<file path="src/rtl/simeck_decryption32.sv">
// Iterative Simeck-style 32-bit block decryption core with a 16-bit key.
// One inverse Feistel round per clock, rounds 31 down to 0, start/done handshake.
module simeck_decryption32 (
    input  logic        clk,
    input  logic        rst,
    input  logic        start,
    input  logic [31:0] inp,
    input  logic [15:0] key,
    output logic [31:0] out,
    output logic        busy,
    output logic        done
);

    typedef enum logic {
        IDLE,
        RUN
    } state_t;

    state_t      state_q, state_d;
    logic [4:0]  round_q;
    logic [15:0] left_q, right_q, key_q;
    logic [15:0] round_left, round_right;
    logic        load, last;

    function automatic logic [15:0] rotl(input logic [15:0] x, input int unsigned n);
        rotl = (x << n) | (x >> (16 - n));
    endfunction

    function automatic logic [15:0] round_f(input logic [15:0] x);
        round_f = (x & rotl(x, 5)) ^ rotl(x, 1);
    endfunction

    // Inverse round: (L, R) -> (R, L ^ f(R) ^ k_i) with k_i = K ^ i.
    always_comb begin
        round_left  = right_q;
        round_right = left_q ^ round_f(right_q) ^ (key_q ^ {11'b0, round_q});
    end

    // NOTE: every always_comb output gets a default first so no path leaves it unassigned and infers a latch.
    always_comb begin
        state_d = state_q;
        load    = 1'b0;
        last    = 1'b0;
        case (state_q)
            IDLE: begin
                if (start) begin
                    state_d = RUN;
                    load    = 1'b1;
                end
            end
            RUN: begin
                if (round_q == 5'd0) begin
                    state_d = IDLE;
                    last    = 1'b1;
                end
            end
            default: state_d = IDLE;
        endcase
    end

    // NOTE: sequential state uses non-blocking assignments so every register samples pre-edge values.
    always_ff @(posedge clk) begin
        if (rst) begin
            state_q <= IDLE;
            round_q <= 5'd0;
            out     <= 32'd0;
            done    <= 1'b0;
        end else begin
            state_q <= state_d;
            done    <= last;
            if (load) begin
                round_q <= 5'd31;
            end else if (state_q == RUN && !last) begin
                round_q <= round_q - 5'd1;
            end
            if (last) begin
                out <= {round_left, round_right};
            end
        end
    end

    // NOTE: working datapath registers are left unreset; they are always loaded before being used.
    always_ff @(posedge clk) begin
        if (load) begin
            left_q  <= inp[31:16];
            right_q <= inp[15:0];
            key_q   <= key;
        end else if (state_q == RUN) begin
            left_q  <= round_left;
            right_q <= round_right;
        end
    end

    assign busy = (state_q == RUN);

endmodule

</file>
<file path="config.mk">
export PLATFORM = ihp-sg13g2
export DESIGN_NAME = simeck_decryption32
export DESIGN_NICKNAME = d
export VERILOG_FILES = /design/src/rtl/simeck_decryption32.sv
export SDC_FILE = /design/constraint.sdc
export NUM_CORES = 1
export LEC_CHECK = 0
export BUFFER_PORTS_ARGS = -buffer_cell sg13g2_buf_2
export CAP_MARGIN = 20
export CORE_MARGIN = 25
export CORE_UTILIZATION = 35
export CTS_BUF_LIST = sg13g2_buf_8
export CTS_CLUSTER_DIAMETER = 150
export DETAILED_ROUTE_END_ITERATION = 10
export SYNTH_ARGS = -nofsm -noshare
export SYNTH_HDL_FRONTEND = slang
export SYNTH_SLANG_ARGS = --single-unit
</file>
<file path="constraint.sdc">
create_clock -name clk -period 1.5 [get_ports clk]
set_input_delay 0.225 -clock clk [delete_from_list [all_inputs] [get_ports clk]]
set_output_delay 0.225 -clock clk [all_outputs]
set_load 0.03 [all_outputs]
</file>
==> out/results.txt <==
status - finished with violations
failing checks - max-fanout violations
CP dominant cell by count - buf_1
die area - 0.0408 sq mm
reg2reg setup slack - 210 ps
DIE WIDTH - 202 um
Setup crit start kind - flip-flop
first-pass GRT wire length - 25200 um
crit path max-delay cell type - or4_1
Critical Path Fanout Max - 8
leak pwr - 0.828 uW
chip height - 202 um
largest net degree at the start of global routing - 17
via density per instance - 5.27
Hold Crit Depth - 2
Routability Congestion - 0.493
skew final - 10.9 ps
HP Class - input port to flip-flop
Std-Cell Rows - 39
worst hold endpoint - key_q[15]
port bufs - 84
P&R area growth vs syn - 20.5%
# Taps - 0
share of layout cells above drive strength 1 - 0.162
max_cap viols - 0
RR Startpoint - busy
Mapped Area - 0.00809 sq mm
number of diodes - 0
Hold Crit Start - key[15]
post-CTS sizing - 0
count of different cell masters after synthesis - 25
via count - 3353
power density over the cells - 747 mW/mm^2
cell total after placement - 610
Starting DRT DRC Count - 146
worst slew pin tran - 303 ps
final setup vio count - 0
Rel. slew slack - 0.879
final count of hold timing violations - 0
CTS tree - done
crit end category - flip-flop
WP buf/inv - 2
CP max stage delay - 320 ps
RSZ-0062 raised after global routing - false
post-route ant nets - 0
CTS Sinks - 87
Post-CTS Setup Bufs - 0
vias in the first global route - 3607
maximum buffer depth of the clock tree - 2
CTS Buf Count - 17
WL final - 16500 um
fin. max-slew vios - 0
wire length per cell - 25.9 um
GRT overflow - 0
Largest delay share family, worst path - simple AND/OR/NAND/NOR gates
TNS Setup - 0 ps
CTS root buf - buf_8
DR pass1 iterations - 4
Tot GR Track Use - 0.0554
Layout Utilization - 0.438
Starting Density - 0.363
worst path cell trace - nand2b_1, or4_1, buf_1, buf_1, nand2_1, a21oi_1
final cell count without fillers - 636
FF+latch count, synth - 87
Gate Count Post-Synth - 445
Mean Syn Cell Area - 18.2 sq um
Ys Warns - 1
Skew-Pair Late Insertion Delay - 240 ps
Boundary Pins - 85
Tot Pwr - 7280 uW
R2R Path End - out[30]
Nets - 680
max-fanout violation count - 1
Reg2Reg Depth - 6
hold buffer count at CTS - 0
Achievable Freq - 774 MHz
core area - 0.0223 sq mm
Residual DRC - 0
WS Path Type - flip-flop to flip-flop
Max VDD drop - 15.0 mV
HPWL after DPL - 13300 um
initial antenna violation count - 0
H-Tree Depth - 4
Worst EP required - 1610 ps
Final Cycle Share - 0.862
clock-pin transition on the worst setup and hold timing paths - 30 ps
fin crit period - 1290 ps
sequential fraction of the synthesis area - 0.527
data arrival time of the worst path - 1410 ps
==> layout by cell type, fill, tap and decap left out <==
master,instances
a21o_1,1
inv_1,10
nand2b_1,4
tiehi,87
nor2b_1,17
xnor2_1,38
a22oi_1,1
or2_1,1
nand3_1,11
or3_1,3
or4_1,5
dfrbpq_1,87
nor4_2,1
mux2_1,36
xor2_1,15
nand4_1,4
nor3_1,2
o21ai_1,29
buf_2,85
a21oi_1,60
nor2_1,16
nand2_1,66
buf_8,17
buf_1,40
==> area by class of cell <==
type | instances | area [sq um]
multi-input cells | 310 | 3340
tie cells | 87 | 631
flip-flops and latches | 87 | 4260
clock inverters | 9 | 49.0
fillers | 1377 | 12500
clock buffers | 17 | 401
repair buffers | 125 | 1060
inverters | 1 | 5.44
==> routing by layer <==
| metal | vias to the layer above | wire, um | global-route usage |
|---|---|---|---|
| Metal1 | 1835 | - | - |
| Metal4 | 0 | 211 | 0 |
| Metal5 | - | 0 | 0 |
| Metal3 | 38 | 7620 | 0.0937 |
| Metal2 | 1480 | 8650 | 0.132 |
==> state kept, by name (all words and copies together), names as in the netlist <==
register	count
left_q	16
round_q	5
busy	1
out	32
right_q	16
key_q	16
done	1
==> kinds of logic (layout without fill, tap and decap cells) <==
kind of cell    after synthesis  in the layout  synth area share
xor+xnor                     53             53            0.0951
flops                        87             87             0.527
mux                          36             36            0.0807
other cells                   1             87          0.000897
buf+inv                      47            152            0.0594
simple gates                130            130             0.135
compound gates               91             91             0.103
==> power breakdown <==
part / switching, uW / internal [uW]
Combinational: 823 / 818
Clock: 606 / 843
Sequential: 421 / 3770
Total: 1850 / 5430
==> metrics by stage <==
stage,setup slack (ps),cell area [sq um],hold WS (ps)
6_report,208,9750,184
5_1_grt,96.9,9750,158
4_1_cts,215,9750,168
3_5_place_dp,233,9300,289
3_3_place_gp,279,9300,287
2_1_floorplan,437,8720,307
==> worst register-to-register path, stage by stage (launching register included) <==
cell      delay [ps]
dfrbpq_1         240
nand2b_1         200
or4_1            320
buf_1            180
buf_1            130
nand2_1           50
a21oi_1           60
==> worst max-delay path by stage <==
stage | start | endpoint | slack (ps) | cells after the start
final | busy | out[30] | 210 | 6
after floorplan | busy | out[1] | 440 | 6
after CTS | busy | out[21] | 210 | 6
after global placement | busy | out[30] | 280 | 6
after global routing | busy | out[5] | 100 | 6
after detailed placement | busy | out[28] | 230 | 6
==> Yosys cell counts <==
master    count  share of area
nor3_1        2         0.0022
xor2_1       15          0.027
xnor2_1      38          0.068
buf_2         8         0.0090
mux2_1       36          0.081
a22oi_1       1         0.0013
buf_8         6          0.017
dfrbpq_1     87           0.53
or3_1         3         0.0047
a21oi_1      60          0.067
nor4_2        1         0.0027
nor2b_1      17          0.019
inv_1         1        0.00067
nand2b_1      4         0.0045
nand3_1      11          0.012
buf_4         4         0.0072
o21ai_1      29          0.033
or2_1         1         0.0011
nand4_1       4         0.0054
tiehi         1        0.00090
a21o_1        1         0.0016
nand2_1      66          0.059
or4_1         5         0.0090
nor2_1       16          0.014
buf_1        28          0.025
Note: power is estimated with default switching activity, not from simulation.
